===== src/rtl/shift_reg_sequencer.sv =====
// Sequencer for an external shift register: accepts one job (load word, shift
// count, fill bit), loads it, issues the requested shift pulses, then presents the result.
module shift_reg_sequencer #(
    parameter int WIDTH = 5,
    parameter int CNT_W = $clog2(WIDTH + 1)
) (
    input  logic             clk,
    input  logic             rst,
    input  logic             in_valid,
    output logic             in_ready,
    input  logic [WIDTH-1:0] in_data,
    input  logic [CNT_W-1:0] in_count,
    input  logic             in_fill,
    output logic             out_valid,
    input  logic             out_ready,
    output logic [WIDTH-1:0] out_data,
    input  logic             abort,
    output logic             busy,
    output logic             sr_load,
    output logic             sr_shift,
    output logic [WIDTH-1:0] sr_load_data,
    output logic             sr_shift_in,
    input  logic [WIDTH-1:0] sr_out
);

    localparam logic [CNT_W-1:0] CNT_MAX  = CNT_W'(WIDTH);
    localparam logic [CNT_W-1:0] CNT_ZERO = {CNT_W{1'b0}};
    localparam logic [CNT_W-1:0] CNT_ONE  = CNT_W'(1);

    typedef enum logic [1:0] {
        ST_IDLE  = 2'd0,
        ST_LOAD  = 2'd1,
        ST_SHIFT = 2'd2,
        ST_DONE  = 2'd3
    } state_e;

    state_e           state_q, state_d;
    logic [CNT_W-1:0] cnt_q, cnt_d;
    logic [WIDTH-1:0] data_q, data_d;
    logic             fill_q, fill_d;
    logic             ready_en_q;
    logic             accept_s;

    function automatic logic [CNT_W-1:0] clamp_count(input logic [CNT_W-1:0] req);
        if (req > CNT_MAX) begin
            return CNT_MAX;
        end else begin
            return req;
        end
    endfunction

    // State, job latches, and the post-reset enable that keeps in_ready low until the first edge.
    always_ff @(posedge clk or negedge rst) begin
        if (!rst) begin
            state_q    <= ST_IDLE;
            cnt_q      <= CNT_ZERO;
            data_q     <= {WIDTH{1'b0}};
            fill_q     <= 1'b0;
            ready_en_q <= 1'b0;
        end else begin
            state_q    <= state_d;
            cnt_q      <= cnt_d;
            data_q     <= data_d;
            fill_q     <= fill_d;
            ready_en_q <= 1'b1;
        end
    end

    // Next-state logic; abort wins over every other transition, including an accept.
    always_comb begin
        state_d  = state_q;
        cnt_d    = cnt_q;
        data_d   = data_q;
        fill_d   = fill_q;
        accept_s = in_valid & in_ready;
        case (state_q)
            ST_IDLE: begin
                if (accept_s) begin
                    data_d  = in_data;
                    fill_d  = in_fill;
                    cnt_d   = clamp_count(in_count);
                    state_d = ST_LOAD;
                end else begin
                    state_d = ST_IDLE;
                end
            end
            ST_LOAD: begin
                if (abort) begin
                    cnt_d   = CNT_ZERO;
                    state_d = ST_IDLE;
                end else if (cnt_q != CNT_ZERO) begin
                    state_d = ST_SHIFT;
                end else begin
                    state_d = ST_DONE;
                end
            end
            ST_SHIFT: begin
                if (abort) begin
                    cnt_d   = CNT_ZERO;
                    state_d = ST_IDLE;
                end else begin
                    if (cnt_q != CNT_ZERO) begin
                        cnt_d = cnt_q - CNT_ONE;
                    end else begin
                        cnt_d = CNT_ZERO;
                    end
                    if (cnt_q <= CNT_ONE) begin
                        state_d = ST_DONE;
                    end else begin
                        state_d = ST_SHIFT;
                    end
                end
            end
            ST_DONE: begin
                if (abort || out_ready) begin
                    state_d = ST_IDLE;
                end else begin
                    state_d = ST_DONE;
                end
            end
            default: begin
                cnt_d   = CNT_ZERO;
                state_d = ST_IDLE;
            end
        endcase
    end

    // Output decode from the registered state; abort masks strobes and the result at once.
    always_comb begin
        in_ready     = 1'b0;
        busy         = (state_q != ST_IDLE);
        sr_load      = 1'b0;
        sr_shift     = 1'b0;
        sr_load_data = {WIDTH{1'b0}};
        sr_shift_in  = 1'b0;
        out_valid    = 1'b0;
        out_data     = {WIDTH{1'b0}};
        case (state_q)
            ST_IDLE: begin
                if (ready_en_q && !abort) begin
                    in_ready = 1'b1;
                end else begin
                    in_ready = 1'b0;
                end
            end
            ST_LOAD: begin
                if (!abort) begin
                    sr_load      = 1'b1;
                    sr_load_data = data_q;
                end else begin
                    sr_load      = 1'b0;
                end
            end
            ST_SHIFT: begin
                if (!abort && (cnt_q != CNT_ZERO)) begin
                    sr_shift    = 1'b1;
                    sr_shift_in = fill_q;
                end else begin
                    sr_shift    = 1'b0;
                end
            end
            ST_DONE: begin
                if (!abort) begin
                    out_valid = 1'b1;
                    out_data  = sr_out;
                end else begin
                    out_valid = 1'b0;
                end
            end
            default: begin
                busy = 1'b0;
            end
        endcase
    end

endmodule


===== config.mk =====
export PLATFORM = asap7
export DESIGN_NAME = shift_reg_sequencer
export DESIGN_NICKNAME = d
export VERILOG_FILES = /design/src/rtl/shift_reg_sequencer.sv
export SDC_FILE = /design/constraint.sdc
export NUM_CORES = 1
export LEC_CHECK = 0
export BUFFER_PORTS_ARGS = -buffer_cell BUFx4_ASAP7_75t_R
export CAP_MARGIN = 20
export CORE_ASPECT_RATIO = 1.1
export CORE_MARGIN = 1
export CORE_UTILIZATION = 32
export CORNER = BC
export CTS_BUF_LIST = BUFx4_ASAP7_75t_R
export CTS_CLUSTER_SIZE = 16
export DETAILED_ROUTE_END_ITERATION = 10
export GPL_TIMING_DRIVEN = 0
export MAX_ROUTING_LAYER = M5
export PLACE_DENSITY = 0.6
export SLEW_MARGIN = 10
export SYNTH_ARGS = -nofsm -noshare
export SYNTH_HDL_FRONTEND = slang
export SYNTH_SLANG_ARGS = --single-unit

===== constraint.sdc =====
# times in ps, capacitances in fF
create_clock -name clk -period 170 [get_ports clk]
set_input_delay 25.5 -clock clk [delete_from_list [all_inputs] [get_ports clk]]
set_output_delay 25.5 -clock clk [all_outputs]
set_load 3 [all_outputs]

==> results of run 1 <==
[report_power, final]
group | switching, mW | internal [mW]
sequential | 0.0264 | 0.138
clock | 0.0404 | 0.0441
combinational | 0.107 | 0.153
[stage by stage]
stage	setup TNS, ps	instances	setup slack (ps)	total power, mW	util [%]
floorplan	0	97	8.175	0.3094	-
global placement	-2.048	176	-0.6000	0.3513	47.74
detailed placement	-4.491	176	-1.171	0.3537	47.74
CTS	-281.4	196	-24.08	0.4756	53.50
global route	-358.8	201	-27.99	0.5220	56.73
finish	-273.0	201	-24.32	0.5081	56.73
[worst max-delay path: stages, from the launching register on]
cell and delay [ps]:
DFFASRHQNx1 43, BUFx6f 17, INVx4 5, OR3x4 38, NOR2x1 11, BUFx4f 15
[layer usage]
| metal | vias to the layer above | track usage, % | wire [um] |
|---|---|---|---|
| M1 | 413 | - | - |
| M2 | 552 | 11.32 | 102 |
| M3 | 60 | 11.76 | 137 |
| M4 | 22 | 1.695 | 20 |
| M5 | 0 | 3.503 | 21 |
| M6 | 0 | - | 0 |
| M7 | - | - | 0 |
[cells in the final DEF (no fill, tap or decap), types with 2 or more instances in the layout]
cell	Yosys	layout
AND3x1	9	9
AO21x1	3	2
AO32x1	2	2
AOI211x1	2	2
BUFx2	0	4
BUFx3	2	14
BUFx4	0	25
BUFx4f	0	10
BUFx6f	3	8
DFFASRHQNx1	12	12
INVx1	10	9
INVx2	0	2
NAND2x1	7	3
NAND2x2	0	4
NOR2x1	9	8
OA21x2	9	9
TIEHIx1	1	13
[cells in the mapped netlist]
| master | count | share of area, % |
|---|---|---|
| BUFx6f | 3 | 3.8 |
| INVx3 | 2 | 1.3 |
| AOI211x1 | 2 | 3.0 |
| OA21x2 | 9 | 7.9 |
| AOI21x1 | 1 | 1.0 |
| OR5x1 | 1 | 1.0 |
| AO211x2 | 1 | 2.0 |
| BUFx3 | 2 | 1.5 |
| OR3x4 | 1 | 1.1 |
| TIEHIx1 | 1 | 0.38 |
| AO21x1 | 3 | 2.3 |
| NOR2x1 | 9 | 6.8 |
| XNOR2x2 | 1 | 1.4 |
| AO32x1 | 2 | 2.0 |
| AO22x1 | 1 | 1.1 |
| INVx4 | 1 | 0.76 |
| AO222x2 | 1 | 1.5 |
| AND3x1 | 9 | 6.8 |
| OR3x1 | 1 | 0.76 |
| NAND2x1 | 7 | 5.3 |
| OA31x2 | 1 | 1.9 |
| AND4x1 | 1 | 0.88 |
| INVx1 | 10 | 3.8 |
| OR4x1 | 1 | 0.88 |
| DFFASRHQNx1 | 12 | 39 |
| AND2x2 | 2 | 1.5 |
[final cells by class]
class | count | area [um^2]
Tie cell | 13 | 0.5686
Multi-Input combinational cell | 54 | 6.065
Clock buffer | 3 | 0.3062
Inverter | 13 | 0.7290
Sequential cell | 12 | 4.549
Fill cell | 218 | 15.24
Timing Repair Buffer | 55 | 5.832
Tap cell | 46 | 1.341
Buffer | 4 | 0.5249
Clock inverter | 1 | 0.05832
[how the worst max path moves through the flow]
stage,end
2_1_floorplan,data_q[0]
3_3_place_gp,sr_load_data[0]
3_5_place_dp,sr_load_data[2]
4_1_cts,sr_load_data[2]
5_1_grt,sr_load_data[1]
6_report,sr_load_data[2]
[kinds of logic after synthesis]
logic type      synth area share [%]
flops                          39.29
buf+inv                        11.08
other cells                   0.3778
xor+xnor                       1.385
compound gates                 22.80
simple gates                   25.06
[sequential cells by signal, summed over array words and instances, names as in the netlist]
| register | count |
|---|---|
| cnt_q | 3 |
| data_q | 5 |
| fill_q | 1 |
| ready_en_q | 1 |
| state_q | 2 |
[repair_timing]
action / 4_1_cts / 5_1_grt
pin swaps: 5 / 6
gates cloned: 0 / 1
setup buffers: 13 / 5
hold buffers: 4 / 0
endpoints found under the setup margin: 16 / 24
hold endpoints to repair: 13 / 0
resized for setup: 17 / 17
==> flow_metrics.py, run 1 <==
metrics = {
    "outcome": {
        "status": "finished, violations left",
        "violations": "setup timing",
    },
    "timing": {
        "rsz0062_at_grt": "yes",
        "relSlewSlack_pct": 89.21,
        "tightest_slew_ps": 34.52,
        "fin_skew_ps": 1.394,
        "holdWs_ps": 3.572,
        "fmaxAchievable_mhz": 5146,
        "period_needed_ps": 194.3,
        "setup_violations": 21,
        "period_share_pct": 114.3,
        "finalHoldViolations": 0,
        "fin_ws_ps": -24.32,
        "slew_violations": 0,
    },
    "placed_design": {
        "placed_area_um2": 16.81,
        "port-buffer-count": 33,
        "dpl.hpwl_um": 211.2,
        "place_congestion": 0.4901,
    },
    "clock_tree": {
        "htree_levels": 1,
        "clk_pin_slew_ps": 13,
        "clockBufferDepth": 2,
        "clockRootBuffer": "BUFx4",
        "clk_latency_ps": 37,
        "cts_tree": "done",
        "clock_sinks": 12,
        "cts_buffers": 3,
    },
    "routing": {
        "drt-initial-drc-count": 2,
        "drt_wl_total_um": 281,
        "firstDrtPassIters": 2,
        "drc": 0,
        "vias": 1047,
        "postRouteAntennaNets": 0,
        "wl_per_cell_um": 1.398,
        "viasPerCell": 5.209,
    },
    "worst_setup_path": {
        "start_kind": "register",
        "critical_path_arrival_ps": 169,
        "r2r-start": "state_q[0]",
        "path_max_fanout": 6,
        "rr_worst_depth": 7,
        "r2r-end": "data_q[1]",
        "worstSetupPathType": "register to primary output",
        "cp.required_ps": 145,
        "crit_start": "state_q[1]",
        "r2r_setup_slack_ps": -6,
        "endpoint_kind": "primary output",
    },
    "global_routing": {
        "grt_overflow_total": 0,
        "grt_pass1_vias": 1030,
        "grt_max_degree": 13,
        "grt_first_pass_wirelength_um": 466,
        "grt_use_total_pct": 7.521,
    },
    "die": {
        "die_y_um": 8.307,
        "row_count": 23,
        "die_area_um2": 64.25,
        "die_w_um": 7.734,
        "initial_core_util_pct": 32.88,
        "ioPinCount": 35,
        "core-area_um2": 35.21,
    },
    "pwr": {
        "power_density_mw_per_mm2": 25440,
        "ir_drop_mv": 11.46,
        "leakage_nw": 12.87,
    },
    "cells_and_area": {
        "drive_gt1_share_pct": 57.42,
        "area_growth_pct": 72.54,
        "final_area_um2": 19.97,
        "diodes": 0,
        "final_nets": 175,
    },
    "synthesis": {
        "synth-seq-cells": 12,
        "yosysSeqAreaShare_pct": 39.29,
        "netlist_instances": 85,
        "yosys_warnings": 1,
        "syn_avg_cell_area_um2": 0.1362,
        "synthesis.area_um2": 11.58,
        "synth.distinct_cells": 26,
    },
    "min_path": {
        "hold_path_end": "state_q[1]",
        "hold_start": "out_ready",
        "hold_path.class": "input pin to register",
        "worstHoldPathCells": 2,
    },
    "run": {
        "maxCapViolations": 0,
    },
}
No activity file was read; power rests on OpenSTA's default activity.
==> inputs of run 2 (changes only) <==
--- a/config.mk
+++ b/config.mk
@@ -16,7 +16,7 @@
 export DETAILED_ROUTE_END_ITERATION = 10
 export GPL_TIMING_DRIVEN = 0
 export MAX_ROUTING_LAYER = M5
-export PLACE_DENSITY = 0.6
+export PLACE_DENSITY = 0.68
 export SLEW_MARGIN = 10
 export SYNTH_ARGS = -nofsm -noshare
 export SYNTH_HDL_FRONTEND = slang
==> run 2 against run 1 <==
  * The run still ends with setup timing unresolved
  * Largest cell class unchanged
  * Die area unchanged
  * Cell count down 0.50%
  * Clock skew grew 0.45 ps
  * Critical path type unchanged
  * Via count about the same
  * First-iteration DRC count grew to 18 times the previous value
  * Non-clock buffer count down 1
  * Register-to-register slack gained 3 ps
  * Critical path depth unchanged
  * Global-route usage shrank 0.34 points
  * Sequential share of layout area grew 0.49 points
  * Fmax rose by 0.76%
  * Sequential power barely moved
  * Highest routed layer unchanged
==> flow_metrics.py, run 2 (synthesized netlist as in run 1, its figures left out) <==
metrics = {
    "die": {
        "initial_core_util_pct": 32.88,
        "die_area_um2": 64.25,
        "core-area_um2": 35.21,
        "ioPinCount": 35,
        "die_y_um": 8.307,
        "die_w_um": 7.734,
        "row_count": 23,
    },
    "run": {
        "maxCapViolations": 0,
    },
    "pwr": {
        "power_density_mw_per_mm2": 25440,
        "total_power_mw": 0.4973,
        "seqPwrFrac_pct": 32.9,
        "pwr-share-comb_pct": 50.5,
        "p_int_mw": 0.3286,
        "power_frac_clock_pct": 16.6,
        "leakage_nw": 12.31,
        "netSwitchingPower_mw": 0.1688,
        "ir_drop_mv": 11.68,
        "swShare_pct": 33.94,
    },
    "clock_tree": {
        "cts_tree": "done",
        "htree_levels": 1,
        "clock_sinks": 12,
        "clk_pin_slew_ps": 12,
        "clockBufferDepth": 2,
        "cts_buffers": 3,
        "clk_latency_ps": 37,
        "clockRootBuffer": "BUFx4",
    },
    "timing": {
        "setup_violations": 20,
        "relSlewSlack_pct": 89.39,
        "fmaxAchievable_mhz": 5185,
        "period_share_pct": 113.4,
        "fin_skew_ps": 1.839,
        "fin_ws_ps": -22.85,
        "holdWs_ps": 1.367,
        "tns_ps": -250.3,
        "finalHoldViolations": 0,
        "slew_violations": 0,
        "rsz0062_at_grt": "yes",
        "period_needed_ps": 192.9,
        "tightest_slew_ps": 33.95,
    },
    "routing": {
        "vias": 1048,
        "wl_m4_um": 27,
        "wl_per_cell_um": 1.410,
        "firstDrtPassIters": 2,
        "highest-signal-layer": "M5",
        "dr_wl_m3_um": 145,
        "postRouteAntennaNets": 0,
        "drt_wl_total_um": 282,
        "viasPerCell": 5.240,
        "drt-initial-drc-count": 35,
        "drc": 0,
        "wl_m2_um": 96,
    },
    "worst_setup_path": {
        "path_max_fanout": 6,
        "critical_path_arrival_ps": 167,
        "cp.required_ps": 145,
        "endpoint_kind": "primary output",
        "r2r_setup_slack_ps": -3,
        "rr_worst_depth": 7,
        "start_kind": "register",
        "worstSetupPathType": "register to primary output",
    },
    "outcome": {
        "status": "finished, violations left",
        "violations": "setup timing",
    },
    "cells_and_area": {
        "drive_gt1_share_pct": 55.19,
        "final_common_cell": "BUFx4",
        "largest_register_ff_count": 5,
        "area_growth_pct": 68.88,
        "top_register": "data_q",
        "largestRegisters": "data_q (5), cnt_q (3), state_q (2)",
        "diodes": 0,
        "final_cell_mix": "BUFx4, BUFx3, TIEHIx1",
        "final_nets": 174,
    },
    "global_routing": {
        "grt_use_total_pct": 7.183,
        "grt_pass1_vias": 1013,
        "grt_max_degree": 11,
        "grt_overflow_total": 0,
        "grt_first_pass_wirelength_um": 450,
    },
    "placed_design": {
        "place_congestion": 0.5010,
        "dpl.hpwl_um": 205.6,
        "port-buffer-count": 33,
    },
    "min_path": {
        "worstHoldPathCells": 2,
        "hold_path.class": "input pin to register",
    },
}
==> run 2: cell count changes in the layout (fill, tap and decap cells not counted), sizes merged <==
cell,previous run,this run
BUF,62,61
==> run 2: path summary, 6_finish.rpt <==
path / start / end
worst max-delay path: state_q[1] / sr_load_data[4]
worst min-delay path: abort / state_q[1]
worst max register to register: state_q[1] / data_q[2]
worst min register to register: data_q[4] / data_q[4]
max in group asynchronous: rst / cnt_q[1]
min in group asynchronous: rst / fill_q
==> run 2: per-layer routing <==
| layer | vias to the layer above | global-route usage (%) |
|---|---|---|
| M2 | 559 | 10.97 |
| M3 | 61 | 11.46 |
| M4 | 17 | 2.151 |
| M6 | 0 | - |
| M5 | 0 | 2.313 |
| M7 | - | - |
| M1 | 411 | - |
==> run 2: stage by stage <==
| stage | worst slack, ps | cell area [um^2] | util, % | std cells |
|---|---|---|---|---|
| 4_1_cts | -22.79 | 18.91 | 53.71 | 195 |
| 3_5_place_dp | -0.7556 | 16.81 | 47.74 | 176 |
| 5_1_grt | -27.25 | 19.55 | 55.53 | 200 |
| 6_report | -22.85 | 19.55 | 55.53 | 200 |
| 2_1_floorplan | 8.175 | 12.10 | - | 97 |
| 3_3_place_gp | -0.9352 | 16.81 | 47.74 | 176 |
==> run 2: area by class of cell <==
cell class | count | area [um^2]
buffer | 4 | 0.5249
clock buffer | 3 | 0.3062
clock inverter | 1 | 0.05832
fill | 211 | 15.66
inverter | 13 | 0.7144
multi-input combinational | 54 | 5.934
sequential | 12 | 4.549
tap | 46 | 1.341
tie | 13 | 0.5686
timing repair buffer | 54 | 5.555
==> run 2: what timing repair did <==
| item | CTS | global route |
|---|---|---|
| pin swaps | 3 | 7 |
| cloned | 1 | 0 |
| resized for setup | 21 | 4 |
| setup buffers | 12 | 5 |
| hold buffers | 3 | 0 |
| endpoints found under the hold margin | 12 | 0 |
| endpoints found under the setup margin | 19 | 24 |
==> run 2: power by group through the flow <==
stage	combinational [mW]	clock, mW	sequential [mW]
after floorplan	0.143	0	0.167
after detailed placement	0.183	0	0.170
final	0.251	0.0825	0.164
after global placement	0.181	0	0.169
after CTS	0.233	0.0840	0.162
after global routing	0.261	0.0863	0.166
==> run 2: worst max-delay path: stages (launching register included) <==
cell,delay (ps)
DFFASRHQNx1,42
BUFx6f,17
INVx4,5
OR3x4,38
NOR2x1,12
BUFx4f,15
==> inputs of run 3 (changes only) <==
--- a/config.mk
+++ b/config.mk
@@ -9,14 +9,14 @@
 export CAP_MARGIN = 20
 export CORE_ASPECT_RATIO = 1.1
 export CORE_MARGIN = 1
-export CORE_UTILIZATION = 32
+export CORE_UTILIZATION = 30
 export CORNER = BC
 export CTS_BUF_LIST = BUFx4_ASAP7_75t_R
 export CTS_CLUSTER_SIZE = 16
 export DETAILED_ROUTE_END_ITERATION = 10
 export GPL_TIMING_DRIVEN = 0
 export MAX_ROUTING_LAYER = M5
-export PLACE_DENSITY = 0.68
+export PLACE_DENSITY = 0.65
 export SLEW_MARGIN = 10
 export SYNTH_ARGS = -nofsm -noshare
 export SYNTH_HDL_FRONTEND = slang
==> run 3 against run 2 <==
  * The flow finishes with violations (hold timing, setup timing)
  * Wire length is 5.7% higher
  * Clock power rose by 2%
  * Design area is 0.82% higher
  * Sequential power about the same
  * Register-to-register slack worse by 15 ps
  * Die area rose by 5.0%
  * Non-clock buffer count fell by 2
  * Total power rose by 0.81%
  * Via count is 2.5% lower
  * Clock-buffer cell count unchanged
  * Sequential share of layout area decreased by 0.19 points
==> flow_metrics.py, run 3 (synthesized netlist as in run 1, its figures left out) <==
metrics = {
    "outcome": {
        "status": "finished, violations left",
        "violations": "hold timing, setup timing",
    },
    "cells_and_area": {
        "largest_register_ff_count": 5,
        "diodes": 0,
        "final_common_cell": "BUFx4",
        "drive_gt1_share_pct": 57.89,
        "largestRegisters": "data_q (5), cnt_q (3), state_q (2)",
        "num-fill-cells": 184,
        "top_register": "data_q",
        "final_cell_mix": "BUFx4, BUFx3, TIEHIx1, BUFx4f, DFFASRHQNx1",
        "final_area_um2": 19.71,
        "final_nets": 172,
        "area_growth_pct": 70.27,
    },
    "die": {
        "row_count": 23,
        "core-area_um2": 36.55,
        "initial_core_util_pct": 31.67,
        "ioPinCount": 35,
        "die_w_um": 7.922,
        "die_y_um": 8.514,
        "die_area_um2": 67.45,
    },
    "pwr": {
        "ir_drop_mv": 11.59,
        "leakage_nw": 12.54,
        "power_density_mw_per_mm2": 25430,
    },
    "routing": {
        "viasPerCell": 5.162,
        "drt-initial-drc-count": 4,
        "drc": 0,
        "drt_wl_total_um": 298,
        "firstDrtPassIters": 2,
        "vias": 1022,
        "postRouteAntennaNets": 0,
        "wl_per_cell_um": 1.505,
    },
    "worst_setup_path": {
        "critical_path_arrival_ps": 168,
        "worstSetupPathType": "register to primary output",
        "path_max_fanout": 6,
        "endpoint_kind": "primary output",
        "start_kind": "register",
        "cp.required_ps": 145,
    },
    "clock_tree": {
        "clockRootBuffer": "BUFx4",
        "clk_pin_slew_ps": 14,
        "cts_tree": "done",
        "clk_latency_ps": 37,
        "clockBufferDepth": 2,
        "clock_sinks": 12,
        "htree_levels": 1,
        "cts_buffers": 3,
    },
    "run": {
        "maxCapViolations": 0,
    },
    "timing": {
        "period_needed_ps": 193.1,
        "finalHoldViolations": 3,
        "slew_violations": 0,
        "rsz0062_at_grt": "yes",
        "fin_ws_ps": -23.14,
        "fmaxAchievable_mhz": 5178,
        "tightest_slew_ps": 31.92,
        "setup_violations": 25,
        "relSlewSlack_pct": 90.02,
        "holdWs_ps": -0.8286,
        "period_share_pct": 113.6,
        "fin_skew_ps": 1.908,
    },
    "global_routing": {
        "grt_overflow_total": 0,
        "grt_use_total_pct": 7.162,
        "grt_max_degree": 13,
        "grt_first_pass_wirelength_um": 444,
        "grt_pass1_vias": 995,
    },
    "placed_design": {
        "placed_area_um2": 16.81,
        "dpl.hpwl_um": 218.2,
        "port-buffer-count": 33,
        "place_congestion": 0.5219,
    },
    "min_path": {
        "hold_path.class": "input pin to asynchronous set/reset pin",
    },
}
run 3: metrics by stage:
stage	instances	total power, mW	setup WS, ps	setup TNS (ps)	util [%]
2_1_floorplan	97	0.3094	8.175	0	-
3_3_place_gp	176	0.3507	-0.1265	-0.1265	45.99
3_5_place_dp	176	0.3543	-2.267	-6.788	45.99
4_1_cts	190	0.4701	-22.88	-269.8	50.38
5_1_grt	198	0.5174	-28.91	-516.4	53.93
6_report	198	0.5014	-23.14	-407.2	53.93
run 3: final cells by class:
type                       count  area [um^2]  area share (%)
inverter                      13       0.7290           3.698
buffer                         4       0.5249           2.663
clock buffer                   3       0.3062           1.553
sequential                    12        4.549           23.08
clock inverter                 1      0.05832          0.2959
multi-input combinational     54        6.182           31.36
tie                           13       0.5686           2.885
tap                           46        1.341           6.805
timing repair buffer          52        5.453           27.66
run 3: path summary, 6_finish.rpt:
kind | start | endpoint | slack (ps) | cells after the start
worst max-delay path | state_q[1] | sr_load_data[1] | -23 | 5
worst min-delay path | rst | cnt_q[0] | -0.8 | 2
worst max register to register | state_q[1] | data_q[1] | -18 | 8
worst min register to register | fill_q | fill_q | 50 | 2
max in group asynchronous | rst | data_q[2] | 158 | 2
min in group clk | abort | state_q[1] | 2 | 2
run 3: metal layers:
layer / up-vias / track usage [%] / wire (um)
M5: 0 / 3.760 / 24
M1: 407 / - / -
M6: 0 / - / 0
M2: 528 / 10.47 / 94
M4: 20 / 1.476 / 25
M7: - / - / 0
M3: 67 / 11.22 / 153
run 3: where the power goes:
part           switching, mW  internal, mW
sequential            0.0261         0.138
clock                 0.0400        0.0441
combinational          0.108         0.146
total                  0.174         0.327
run 3: timing repair:
item / 4_1_cts / 5_1_grt
setup endpoints to repair: 20 / 21
setup buffers: 10 / 7
endpoints found under the hold margin: 12 / 0
gates resized for setup: 19 / 16
pin swaps: 4 / 5
gates cloned: 0 / 1
hold buffers: 1 / 0
run 3: critical path, cell delays in order (launching register included):
cell and delay [ps]:
DFFASRHQNx1 43, BUFx6f 16, INVx4 4, OR3x4 38, NOR2x1 12, BUFx4f 15
